===== src/rtl/toggle_pkg.sv =====
// Shared types and default widths for the toggle burst controller.
package toggle_pkg;

    typedef enum logic {
        IDLE = 1'b0,
        RUN  = 1'b1
    } toggle_state_t;

    localparam int PERIOD_W_DEF = 16;
    localparam int COUNT_W_DEF  = 8;

endpackage


===== src/rtl/tick_timer.sv =====
// Reloadable down-counter: tick is high while the count is zero, and the
// count reloads from the latched value on every enabled tick.
module tick_timer
    import toggle_pkg::*;
#(
    parameter int WIDTH = PERIOD_W_DEF
) (
    input  logic             clk,
    input  logic             reset,
    input  logic             load,
    input  logic [WIDTH-1:0] load_val,
    input  logic             en,
    output logic             tick
);

    localparam logic [WIDTH-1:0] ONE = WIDTH'(1);

    logic [WIDTH-1:0] timer_q, timer_d;
    logic [WIDTH-1:0] reload_q, reload_d;

    assign tick = (timer_q == '0);

    always_comb begin
        timer_d  = timer_q;
        reload_d = reload_q;
        if (load) begin
            timer_d  = load_val;
            reload_d = load_val;
        end else if (en) begin
            timer_d = tick ? reload_q : (timer_q - ONE);
        end
    end

    // NOTE: non-blocking assignments so every flop samples pre-edge values.
    always_ff @(posedge clk) begin
        if (reset) begin
            timer_q  <= '0;
            reload_q <= '0;
        end else begin
            timer_q  <= timer_d;
            reload_q <= reload_d;
        end
    end

endmodule


===== src/rtl/toggle_ctrl.sv =====
// Burst controller: accepts (period, count) commands and flips a registered
// square wave every period cycles, count times, with a matching strobe.
module toggle_ctrl
    import toggle_pkg::*;
#(
    parameter int PERIOD_W = PERIOD_W_DEF,
    parameter int COUNT_W  = COUNT_W_DEF
) (
    input  logic                clk,
    input  logic                reset,
    input  logic                cmd_valid,
    input  logic [PERIOD_W-1:0] cmd_period,
    input  logic [COUNT_W-1:0]  cmd_count,
    input  logic                abort,
    output logic                cmd_ready,
    output logic                toggle_en,
    output logic                wave,
    output logic                busy,
    output logic                done
);

    localparam logic [PERIOD_W-1:0] P_ONE = PERIOD_W'(1);
    localparam logic [COUNT_W-1:0]  C_ONE = COUNT_W'(1);

    toggle_state_t      state_q, state_d;
    logic [COUNT_W-1:0] remaining_q, remaining_d;
    logic               wave_q, wave_d;
    logic               done_q, done_d;

    logic                tick;
    logic                timer_load;
    logic                timer_en;
    logic [PERIOD_W-1:0] reload_val;

    // A zero period behaves exactly like a period of one.
    assign reload_val = (cmd_period == '0) ? '0 : (cmd_period - P_ONE);
    assign cmd_ready  = (state_q == IDLE);
    assign busy       = (state_q == RUN);
    assign timer_load = cmd_ready && cmd_valid && (cmd_count != '0);
    assign timer_en   = busy && !abort;
    assign toggle_en  = busy && tick && !abort;
    assign wave       = wave_q;
    assign done       = done_q;

    tick_timer #(
        .WIDTH(PERIOD_W)
    ) u_tick_timer (
        .clk     (clk),
        .reset   (reset),
        .load    (timer_load),
        .load_val(reload_val),
        .en      (timer_en),
        .tick    (tick)
    );

    // NOTE: defaults first so every path assigns every signal (no latches).
    always_comb begin
        state_d     = state_q;
        remaining_d = remaining_q;
        wave_d      = wave_q;
        done_d      = 1'b0;
        unique case (state_q)
            IDLE: begin
                if (cmd_valid) begin
                    if (cmd_count == '0) begin
                        done_d = 1'b1;
                    end else begin
                        state_d     = RUN;
                        remaining_d = cmd_count;
                    end
                end
            end
            RUN: begin
                if (abort) begin
                    state_d = IDLE;
                end else if (tick) begin
                    wave_d      = ~wave_q;
                    remaining_d = remaining_q - C_ONE;
                    if (remaining_q == C_ONE) begin
                        state_d = IDLE;
                        done_d  = 1'b1;
                    end
                end
            end
            default: state_d = IDLE;
        endcase
    end

    always_ff @(posedge clk) begin
        if (reset) begin
            state_q     <= IDLE;
            remaining_q <= '0;
            wave_q      <= 1'b0;
            done_q      <= 1'b0;
        end else begin
            state_q     <= state_d;
            remaining_q <= remaining_d;
            wave_q      <= wave_d;
            done_q      <= done_d;
        end
    end

endmodule


===== config.mk =====
export PLATFORM = ihp-sg13g2
export DESIGN_NAME = toggle_ctrl
export DESIGN_NICKNAME = d
export VERILOG_FILES = /design/src/rtl/toggle_pkg.sv /design/src/rtl/tick_timer.sv /design/src/rtl/toggle_ctrl.sv
export SDC_FILE = /design/constraint.sdc
export NUM_CORES = 1
export LEC_CHECK = 0
export BUFFER_PORTS_ARGS = -buffer_cell sg13g2_buf_4
export CORE_ASPECT_RATIO = 0.7
export CORE_MARGIN = 17
export CORE_UTILIZATION = 40
export DETAILED_ROUTE_END_ITERATION = 7
export SETUP_SLACK_MARGIN = 0.1
export SLEW_MARGIN = 20
export SYNTH_ARGS = -nofsm -noshare
export SYNTH_HDL_FRONTEND = slang
export SYNTH_HIERARCHICAL = 1
export SYNTH_SLANG_ARGS = --single-unit

===== constraint.sdc =====
create_clock -name clk -period 1.7 [get_ports clk]
set_clock_uncertainty 0.05 [all_clocks]
set_input_delay 0.34 -clock clk [delete_from_list [all_inputs] [get_ports clk]]
set_output_delay 0.34 -clock clk [all_outputs]
set_load 0.005 [all_outputs]

== After elaboration in Yosys (flattened, before gate mapping) ==
Index checks and enable logic that the tools add are counted.

* Register bits: 43
* Input port bits: 28
* Output and inout bits: 5

* $add $sub $neg: 3
* Equality and inequality tests: 5
* Mux-type cells: 21
* Bitwise logic cells: 3
* Reduce and logical (&&, ||, !) cells: 13

{| class="wikitable"
|+ Operator list
! kind !! number
|-
| 16-bit two-way mux || 4
|-
| 16-bit zero test || 2
|-
| 8-bit two-way mux || 4
|-
| 16-bit by 1-bit subtractor with 16-bit output (second input constant) || 2
|-
| 8-bit case mux with 2 select lines || 1
|-
| 1-bit two-way mux || 10
|-
| 8-bit by 1-bit == test with 1-bit output (second input constant) || 1
|-
| 8-bit zero test || 1
|-
| 8-bit nonzero test || 1
|-
| 8-bit by 1-bit subtractor with 8-bit output (second input constant) || 1
|-
| 2-bit inequality test (second input constant) || 3
|-
| 1-bit logical AND || 5
|-
| 1-bit case mux with 2 select lines || 2
|-
| 4-bit AND reduction || 1
|-
| 1-bit inverter || 3
|-
| 3-bit AND reduction || 1
|-
| 2-bit by 1-bit inequality test with 1-bit output (second input constant) || 1
|-
| 2-bit nonzero test || 1
|-
| 1-bit zero test || 1
|}

== Logic depth before layout (Yosys ltp) ==
Gate-level depths: netlist of the first run.

* Depth in word-level cells: 5
* Depth in mapped cells: 11
* Mapped depth without buffers: 8

== Cells and area by module ==
The synthesis of the first run kept the hierarchy.

{| class="wikitable"
|+ By module, submodules not included
! module !! instances !! cells each !! area an instance (µm²) !! seq. area each (µm²)
|-
| tick_timer || 1 || 206 || 3232.8 || 1567.6
|-
| toggle_ctrl || 1 || 141 || 1827.1 || 538.9
|}

== Worst setup path after synthesis of the first run ==
OpenSTA, ideal clock, no wires.

* Path type: flip-flop to flip-flop
* Start point: register u_tick_timer.timer_q[0]
* End point: register remaining_q[6]
* Library setup time: 0.119 ns
* Arrival time: 1.537 ns
* Slack: -0.006 ns
* Stages on the path, launching flop included: 12
* Cell sequence: dfrbpq_1 nor4_2 nand4_1 or2_1 buf_4 buf_16 inv_1 nand3b_1 buf_1 nor4_1 nor4_1 a21o_1

* Longest elaborated chain between the ends: 3

{| class="wikitable"
|+ RTL lines
! element !! line !! source
|-
| from (decl) || tick_timer.sv:18 || <nowiki>logic [WIDTH-1:0] timer_q, timer_d;</nowiki>
|-
| from (signal assigned) || tick_timer.sv:40 || <nowiki>timer_q <= timer_d;</nowiki>
|-
| 16-bit zero test || tick_timer.sv:21 || <nowiki>assign tick = (timer_q == '0);</nowiki>
|-
| named net tick || toggle_ctrl.sv:30 || <nowiki>logic tick;</nowiki>
|-
| 2-bit by 1-bit inequality test with 1-bit output (no source line) || -- ||
|-
| 4-bit AND reduction (no source line) || -- ||
|-
| to (signal assigned) || toggle_ctrl.sv:97 || <nowiki>remaining_q <= remaining_d;</nowiki>
|-
| to (decl) || toggle_ctrl.sv:26 || <nowiki>logic [COUNT_W-1:0] remaining_q, remaining_d;</nowiki>
|}

The timed path passes the listed nets, and every way through them passes these cells.
A chain may end at the register's enable or synchronous reset.

== Worst setup path after layout of the first run ==
* Start point: register u_tick_timer.timer_q[3]
* End point: output port toggle_en

* Longest elaborated chain between the ends: 3

{| class="wikitable"
|+ RTL lines
! element !! line !! source
|-
| 16-bit zero test || tick_timer.sv:21 ||
|-
| named net tick || toggle_ctrl.sv:30 ||
|-
| 1-bit logical AND (2 in series) || toggle_ctrl.sv:41 || <nowiki>assign toggle_en = busy && tick && !abort;</nowiki>
|-
| to (decl) || toggle_ctrl.sv:16 || <nowiki>output logic toggle_en,</nowiki>
|}

The timed path passes the listed nets, and every way through them passes these cells.

==> results of run 1 <==
routing by layer:
metal | vias to the layer above | part of all wire [%] | GRT usage, % | routed length (um)
Metal1 | 1463 | - | - | -
Metal2 | 1254 | 48 | 16.4 | 5200
Metal3 | 83 | 49 | 12.4 | 5310
Metal4 | 2 | 3.2 | 0 | 343
Metal5 | - | 0.064 | 0 | 7
Yosys cell counts, types with 3 or more instances:
cell type / count / area share [%]
nor4_2: 5 / 2.2
a21o_1: 7 / 1.8
nor4_1: 14 / 3.0
and2_1: 3 / 0.54
o21ai_1: 36 / 6.5
nand2_1: 25 / 3.6
nand2b_1: 25 / 4.5
xor2_1: 7 / 2.0
xnor2_1: 4 / 1.1
nand3_1: 5 / 0.90
a21oi_1: 41 / 7.4
a22oi_1: 14 / 3.0
or2_1: 8 / 1.4
buf_1: 14 / 2.0
or4_1: 5 / 1.4
nor3_1: 8 / 1.4
nor2b_1: 8 / 1.4
nand4_1: 4 / 0.86
nor2_1: 25 / 3.6
a221oi_1: 7 / 2.0
inv_1: 20 / 2.2
mux2_1: 3 / 1.1
or3_1: 5 / 1.3
dfrbpq_1: 43 / 42
power by group:
part           internal, mW  switching, mW  total, mW
Combinational         0.177          0.215      0.393
Sequential             1.45         0.0442       1.50
Clock                 0.204          0.249      0.453
layout make-up:
class | instances | share of cell area [%]
Multi-Input combinational cell | 264 | 42.5
Tie cell | 43 | 4.91
Clock inverter | 5 | 0.428
Sequential cell | 43 | 33.3
Clock buffer | 9 | 2.06
Inverter | 21 | 1.94
Timing Repair Buffer | 82 | 14.9
flip-flops by register name (all words and copies together) (netlist names):
signal                 cells
u_tick_timer/reload_q     16
u_tick_timer/timer_q      16
remaining_q                8
busy                       1
done                       1
wave                       1
layout by cell type (no fill, tap or decap), types with 4 or more instances in the layout:
master / instances
tiehi: 43
buf_1: 42
a21oi_1: 40
buf_4: 40
dfrbpq_1: 37
o21ai_1: 36
nand2b_1: 25
nand2_1: 25
nor2_1: 23
inv_1: 23
a22oi_1: 14
nor4_1: 11
nor2b_1: 8
nor4_2: 8
or2_1: 8
nor3_1: 7
a21o_1: 7
xor2_1: 7
a221oi_1: 7
dfrbpq_2: 6
nand3_1: 5
or4_1: 5
or3_1: 5
buf_8: 5
nand4_1: 4
xnor2_1: 4
critical path, stage by stage (launching register included):
cell	delay (ps)
dfrbpq_2	200
nor4_2	170
nand4_1	150
or2_1	150
inv_2	40
nand3b_1	110
buf_2	120
inv_4	30
buf_8	60
kinds of logic after synthesis:
group | Yosys count | share of synthesized area, %
simple gates | 145 | 27.5
buf+inv | 38 | 5.77
xor+xnor | 11 | 3.16
flops | 43 | 41.6
compound gates | 105 | 20.6
other cells | 2 | 0.287
mux | 3 | 1.08
final timing paths:
kind / endpoint / cells past startpoint / start
setup / recovery: toggle_en / 8 / u_tick_timer/timer_q[3]$_SDFFE_PP0P_
hold / removal: remaining_q[0]$_SDFFE_PP0P_ / 3 / cmd_count[0]
setup reg to reg: remaining_q[3]$_SDFFE_PP0P_ / 12 / u_tick_timer/timer_q[3]$_SDFFE_PP0P_
hold reg to reg: u_tick_timer/reload_q[10]$_SDFFE_PP0P_ / 2 / u_tick_timer/reload_q[10]$_SDFFE_PP0P_
stage by stage:
| stage | instance area [um2] | std cells | worst slack [ps] |
|---|---|---|---|
| 2_1_floorplan | 5410 | 388 | 101 |
| 3_3_place_gp | 5980 | 442 | 137 |
| 3_5_place_dp | 5980 | 442 | 148 |
| 4_1_cts | 6230 | 464 | 30.4 |
| 5_1_grt | 6360 | 467 | -67.1 |
| 6_report | 6360 | 467 | 48.2 |
timing repair:
item,in CTS,in global routing
setup endpoints to repair,1,15
resized for setup,8,15
setup buffers,8,3
pin swaps,4,8
hold buffers,0,0
==> reports/results.ini, run 1 <==
[sta]
finalSetupTns_ps=0
fanout_violations=0
fmaxAchievable_mhz=605
worstMarginPinSlew_ps=267
drv_slew=0
layout_worst_path_cycle_share_pct=97.2
slew_headroom_pct=89.3
timing.final.hold_violations=0
rsz0062_at_grt=yes
hold_ws_ps=252
setup_viol=0
fin_crit_ps=1650

[cells_and_area]
regArea_um2=2120
nets=492
post-route-util_pct=52.3
multi_input_area_um2=2700
n_fill_cell=719
drive_above_1_share_pct=15.6
diodes=0
area_growth_pct=25.6

[critical_path]
r2r_slack_ps=90
cp.arrival_ps=1260
cp.required_ps=1310
path_max_fanout=2
worstSetupPathType=flop to primary output
critPathCaptureType=primary output
startpoint_type=flop

[yosys]
syn_area_per_cell_um2=14.6
ys.flop_type=dfrbpq_1
ys_types=32
ys_seq_area_share_pct=41.6
synthCells=347
netlist_area_um2=5060
synth-seq-cells=43
yosysWarnings=4

[clock_network]
ctsHtreeMaxLevel=3
clk_pin_slew_ps=50
cts_buffers=9
cts_tree=done
clock_latency_ps=240
root_buffer=buf_4
cts_sinks=43
cts_max_path_buffers=2

[route]
drt-initial-drc-count=155
finalWirelength_um=10900
drcViolationCount=0
wl_per_cell_um=23.3
dr.pass1.iters=4
vias_per_cell=6.00
vias=2802
drtAntennaViolNets=0

[global_routing]
grt_pass1_wl_um=17600
antenna_found_initial=0
grt_pass1_vias=2904
grt_overflow=0
track_usage_pct=7.08
grt_max_degree=9

[run_status]
status=finished, final reports clean

[floorplanning]
die_h_um=128
core_um2=12100
die-area_um2=21600
std_cell_rows=24
tapCellCount=0
start_util_pct=41.7
pin_count=33
die_x_um=168

[hold_path]
hp-class=input port to flop

[power]
finalPower_mw=2.34
ir_worst_vdd_mv=2.86
power_density_nw_per_um2=369
power.leakage_nw=390

[placed_design]
dp_hpwl_um=8350
place_congestion=0.521
io_buffers=32

[run]
max_cap_violations=0

Power figures use the tool's default switching activity.
==> inputs of run 2 (changes only) <==
Settings changed: CTS_BUF_LIST from default to sg13g2_buf_8, CTS_CLUSTER_SIZE from default to 5.
==> reports/results.ini, run 2 (same netlist as run 1, synthesis figures left out) <==
[cells_and_area]
nets=490  ; was 492
post-route-util_pct=52.3  ; about the same
diodes=0  ; unchanged
n_fill_cell=713  ; was 719
final_cell_mix=43 x tiehi, 43 x buf_1, 40 x a21oi_1  ; was 43 x tiehi, 42 x buf_1, 40 x a21oi_1, 40 x buf_4, 37 x dfrbpq_1
reg_top3=u_tick_timer/reload_q (16), u_tick_timer/timer_q (16), remaining_q (8)  ; unchanged
final_cells=465  ; was 467
drive_above_1_share_pct=14.8  ; was 15.6%
area_growth_pct=25.6  ; about the same

[placed_design]
io_buffers=32  ; unchanged
place_congestion=0.521  ; unchanged
dp.cells=442  ; unchanged
dp_hpwl_um=8350  ; unchanged

[floorplanning]
die_h_um=128  ; unchanged
die-area_um2=21600  ; unchanged
start_util_pct=41.7  ; unchanged
core_um2=12100  ; unchanged
pin_count=33  ; unchanged
std_cell_rows=24  ; unchanged
tapCellCount=0  ; unchanged
die_x_um=168  ; unchanged

[clock_network]
cts_buffers=9  ; unchanged
ctsHtreeMaxLevel=3  ; unchanged
cts_max_path_buffers=2  ; unchanged
cts_sinks=43  ; unchanged
hold_buffers=0  ; unchanged
root_buffer=buf_8  ; was buf_4
cts_tree=done  ; unchanged
clock_latency_ps=170  ; was 240 ps
clk_pin_slew_ps=30  ; was 50 ps

[power]
power.leakage_nw=392  ; was 390 nW
power_density_nw_per_um2=404  ; was 369 nW/um2
ir_worst_vdd_mv=2.81  ; was 2.86 mV

[sta]
slew_headroom_pct=89.8  ; was 89.3%
layout_worst_path_cycle_share_pct=93.4  ; was 97.2%
finalSetupTns_ps=0  ; unchanged
fanout_violations=0  ; unchanged
fmaxAchievable_mhz=630  ; was 605 MHz
rsz0062_at_grt=yes  ; unchanged
timing.final.hold_violations=0  ; unchanged
fin_crit_ps=1590  ; was 1650 ps
drv_slew=0  ; unchanged
setup_viol=0  ; unchanged
worstMarginPinSlew_ps=255  ; was 267 ps
hold_ws_ps=254  ; was 252 ps

[route]
wl_metal4_um=296  ; was 343 um
finalWirelength_um=10800  ; was 10900 um
vias=2777  ; was 2802
wl_metal3_um=5350  ; was 5310 um
drt-initial-drc-count=169  ; was 155
wl_metal2_um=5110  ; was 5200 um
drcViolationCount=0  ; unchanged
vias_per_cell=5.97  ; was 6.00
wl_per_cell_um=23.1  ; was 23.3 um
drtAntennaViolNets=0  ; unchanged
dr.pass1.iters=4  ; unchanged

[critical_path]
path_max_fanout=2  ; unchanged
cp.required_ps=1310  ; about the same
critPathSlowestCell=dfrbpq_2  ; unchanged
crit_chain=nor4_2 > nand4_1 > or2_1 > inv_2 > nand3b_1 > buf_2 > inv_4 > buf_8  ; unchanged
critPathTopFamily=simple AND/OR/NAND/NOR gates  ; unchanged
critPathCaptureType=primary output  ; unchanged
path_buf_inv=4  ; unchanged
cp.arrival_ps=1200  ; was 1260 ps
worstSetupPathType=flop to primary output  ; unchanged
crit_path_max_incr_delay_ps=190  ; was 200 ps
startpoint_type=flop  ; unchanged

[global_routing]
track_usage_pct=7.09  ; was 7.08%
antenna_found_initial=0  ; unchanged
grt_pass1_vias=2903  ; was 2904
grt_max_degree=9  ; unchanged
grt_overflow=0  ; unchanged
grt_pass1_wl_um=17600  ; about the same

[run_status]
status=finished, final reports clean  ; unchanged

[hold_path]
hp-class=flop to flop  ; was input port to flop

[run]
max_cap_violations=0  ; unchanged

[run 2: cell count changes in the layout (fill, tap and decap cells not counted), sizes merged]
| cell | before | now |
|---|---|---|
| buf | 91 | 89 |
[run 2: final timing paths]
check                                                         endpoint  slack, ps  depth (start not counted)                                   start
worst max-delay path                                         toggle_en        110                          8    u_tick_timer/timer_q[4]$_SDFFE_PP0P_
worst min-delay path            u_tick_timer/reload_q[10]$_SDFFE_PP0P_        250                          2  u_tick_timer/reload_q[10]$_SDFFE_PP0P_
worst max register to register             remaining_q[3]$_SDFFE_PP0P_        140                         11    u_tick_timer/timer_q[4]$_SDFFE_PP0P_
worst min register to register  u_tick_timer/reload_q[10]$_SDFFE_PP0P_        250                          2  u_tick_timer/reload_q[10]$_SDFFE_PP0P_
[run 2: worst min-delay path, delay by kind of cell (launching register included)]
| family | cells | cell delay (ps) |
|---|---|---|
| AO/OA/AOI/OAI | 1 | 50 |
| flip-flops | 1 | 180 |
| AND/OR/NAND/NOR | 1 | 40 |
[run 2: where the power goes]
part           switching [mW]  total, mW  internal, mW
combinational           0.215      0.390         0.175
sequential             0.0434       1.50          1.46
clock                   0.277      0.675         0.398
[run 2: metal layers]
metal	vias up	track usage, %	share of wire [%]
Metal1	1465	-	-
Metal5	-	0	0
Metal2	1252	16.6	48
Metal4	0	0	2.8
Metal3	60	12.3	50
[run 2: repair_timing]
action	CTS	global route
resized for setup	8	7
setup buffers	7	2
pin swaps	4	6
endpoints found under the setup margin	1	11
cloned	0	0
[run 2: final cells by class]
| class | instances | area (um2) | share of cell area [%] |
|---|---|---|---|
| inverters | 21 | 123 | 1.94 |
| multi-input cells | 264 | 2700 | 42.4 |
| clock inverters | 5 | 27.2 | 0.428 |
| clock buffers | 9 | 212 | 3.34 |
| repair buffers | 80 | 865 | 13.6 |
| flip-flops and latches | 43 | 2120 | 33.3 |
| tie cells | 43 | 312 | 4.91 |
[run 2: metrics by stage]
| step | instance area [um2] | power (mW) | setup slack [ps] |
|---|---|---|---|
| 6_report | 6350 | 2.57 | 112 |
| 5_1_grt | 6350 | 2.67 | 5.41 |
| 4_1_cts | 6300 | 2.57 | 95.2 |
| 3_5_place_dp | 5980 | 1.88 | 148 |
| 3_3_place_gp | 5980 | 1.88 | 137 |
| 2_1_floorplan | 5410 | 1.75 | 101 |
==> inputs of run 3 (changes only) <==
Settings changed: CORE_UTILIZATION 40 to 47, PLACE_DENSITY from default to 0.7.
==> reports/results.ini, run 3 (same netlist as run 1, synthesis figures left out) <==
[floorplanning]
die-area_um2=19100  ; was 21600 um2
pin_count=33  ; unchanged
die_h_um=121  ; was 128 um
core_um2=10300  ; was 12100 um2
start_util_pct=49.3  ; was 41.7%
tapCellCount=0  ; unchanged
std_cell_rows=22  ; was 24
die_x_um=158  ; was 168 um

[clock_network]
ctsHtreeMaxLevel=3  ; unchanged
hold_buffers=0  ; unchanged
cts_sinks=43  ; unchanged
root_buffer=buf_8  ; unchanged
cts_buffers=9  ; unchanged
clock_latency_ps=170  ; about the same
cts_tree=done  ; unchanged
cts_max_path_buffers=2  ; unchanged
clk_pin_slew_ps=30  ; about the same

[sta]
drv_slew=0  ; unchanged
worstMarginPinSlew_ps=236  ; was 255 ps
fin_crit_ps=1520  ; was 1590 ps
timing.final.ws_setup_ps=184  ; was 112 ps
setup_viol=0  ; unchanged
timing.final.hold_violations=0  ; unchanged
hold_ws_ps=258  ; was 254 ps
fmaxAchievable_mhz=660  ; was 630 MHz
slew_headroom_pct=90.6  ; was 89.8%
fanout_violations=0  ; unchanged
layout_worst_path_cycle_share_pct=89.2  ; was 93.4%
finalSetupTns_ps=0  ; unchanged
rsz0062_at_grt=yes  ; unchanged

[power]
pwr-share-seq_pct=58.8  ; was 58.5%
combPwrFrac_pct=15.1  ; was 15.2%
power_switching_mw=0.522  ; was 0.536 mW
switching_share_pct=20.5  ; was 20.9%
power_density_nw_per_um2=404  ; about the same
p_int_mw=2.03  ; about the same
ir_worst_vdd_mv=4.39  ; was 2.81 mV
clkPwrFrac_pct=26.1  ; was 26.3%
power.leakage_nw=282  ; was 392 nW

[cells_and_area]
final_cell_mix=45 x buf_1, 43 x tiehi, 40 x a21oi_1  ; was 43 x tiehi, 43 x buf_1, 40 x a21oi_1
final_common_cell=buf_1
nets=490  ; unchanged
n_fill_cell=542  ; was 713
regArea_um2=2120  ; about the same
diodes=0  ; unchanged
drive_above_1_share_pct=14.0  ; was 14.8%
reg_top3=u_tick_timer/reload_q (16), u_tick_timer/timer_q (16), remaining_q (8)  ; unchanged
multi_input_area_um2=2690  ; was 2700 um2
area_growth_pct=24.6  ; was 25.6%

[critical_path]
crit_path_frequent_cell=inv_2
worstSetupPathType=flop to primary output  ; unchanged
critPathCaptureType=primary output  ; unchanged
crit_chain=nor4_2 > nand4_1 > or2_1 > inv_2 > nand3b_1 > inv_2 > buf_8  ; was nor4_2 > nand4_1 > or2_1 > inv_2 > nand3b_1 > buf_2 > inv_4 > buf_8
cp.arrival_ps=1130  ; was 1200 ps
startpoint_type=flop  ; unchanged
critPathSlowestCell=dfrbpq_2  ; unchanged
path_max_fanout=3  ; was 2
cp.required_ps=1310  ; about the same
crit_path_max_incr_delay_ps=190  ; about the same

[route]
drt-initial-drc-count=103  ; was 169
vias=2743  ; was 2777
finalWirelength_um=10400  ; was 10800 um
drcViolationCount=0  ; unchanged
drtAntennaViolNets=0  ; unchanged
dr.pass1.iters=4  ; unchanged
vias_per_cell=5.90  ; was 5.97
wl_per_cell_um=22.4  ; was 23.1 um

[global_routing]
grt_pass1_vias=2817  ; was 2903
grt_max_degree=9  ; unchanged
grt_overflow=0  ; unchanged
antenna_found_initial=0  ; unchanged
track_usage_pct=7.52  ; was 7.09%
grt_pass1_wl_um=16500  ; was 17600 um

[hold_path]
hp-class=flop to flop  ; unchanged

[placed_design]
dp_hpwl_um=8220  ; was 8350 um
place_congestion=0.520  ; was 0.521
io_buffers=32  ; unchanged
dpl_worst_slack_ps=137  ; was 148 ps

[run_status]
status=finished, final reports clean  ; unchanged

[run]
max_cap_violations=0  ; unchanged

run 3: cell count changes in the layout (fill, tap and decap cells not counted):
cell      delta
buf_1        +2
dfrbpq_1     +1
inv_2        +1
nor2_2       -1
buf_8        -2
inv_4        -1
buf_4        -1
nor2_1       +1
buf_2        +1
dfrbpq_2     -1
run 3: per-stage QoR:
step	cell area, um2	util, %	std cells	total power, mW
floorplan	5410	-	388	1.75
global placement	5970	58.2	443	1.87
detailed placement	5970	58.2	443	1.88
CTS	6220	60.6	458	2.55
global route	6310	61.5	465	2.66
finish	6310	61.5	465	2.55
run 3: power by group through the flow:
| stage | Clock (mW) | Sequential (mW) | Combinational [mW] |
|---|---|---|---|
| 2_1_floorplan | 0 | 1.50 | 0.251 |
| 3_3_place_gp | 0 | 1.51 | 0.366 |
| 3_5_place_dp | 0 | 1.51 | 0.367 |
| 4_1_cts | 0.686 | 1.50 | 0.370 |
| 5_1_grt | 0.728 | 1.51 | 0.424 |
| 6_report | 0.665 | 1.50 | 0.384 |
run 3: path summary, 6_finish.rpt:
kind	start	endpoint	slack (ps)	depth (start not counted)
setup / recovery	u_tick_timer/timer_q[6]$_SDFFE_PP0P_	toggle_en	180	7
hold / removal	u_tick_timer/reload_q[7]$_SDFFE_PP0P_	u_tick_timer/reload_q[7]$_SDFFE_PP0P_	260	2
setup reg to reg	u_tick_timer/timer_q[6]$_SDFFE_PP0P_	remaining_q[6]$_SDFFE_PP0P_	210	10
hold reg to reg	u_tick_timer/reload_q[7]$_SDFFE_PP0P_	u_tick_timer/reload_q[7]$_SDFFE_PP0P_	260	2
run 3: what timing repair did:
action,in CTS,in global routing
resized for setup,0,8
setup endpoints to repair,1,13
hold endpoints to repair,0,0
pin swaps,0,4
setup buffers,1,7
run 3: cell type report:
| type | instances | share of cell area [%] |
|---|---|---|
| sequential | 43 | 33.5 |
| clock buffer | 9 | 3.37 |
| tie | 43 | 4.95 |
| multi-input combinational | 264 | 42.7 |
| inverter | 21 | 1.90 |
| timing repair buffer | 80 | 13.1 |
| clock inverter | 5 | 0.432 |
run 3: routing by layer:
layer / global-route usage (%) / vias up / routed length [um]
Metal2: 16.1 / 1228 / 5030
Metal4: 0.0485 / 0 / 241
Metal3: 14.1 / 58 / 5140
Metal5: 0 / - / 0
Metal1: - / 1457 / -
run 3: critical path: cells and delay by family (launching register included):
kind | cells | cell delay (ps)
AND/OR/NAND/NOR | 4 | 580
flip-flops | 1 | 190
buffers and inverters | 3 | 190
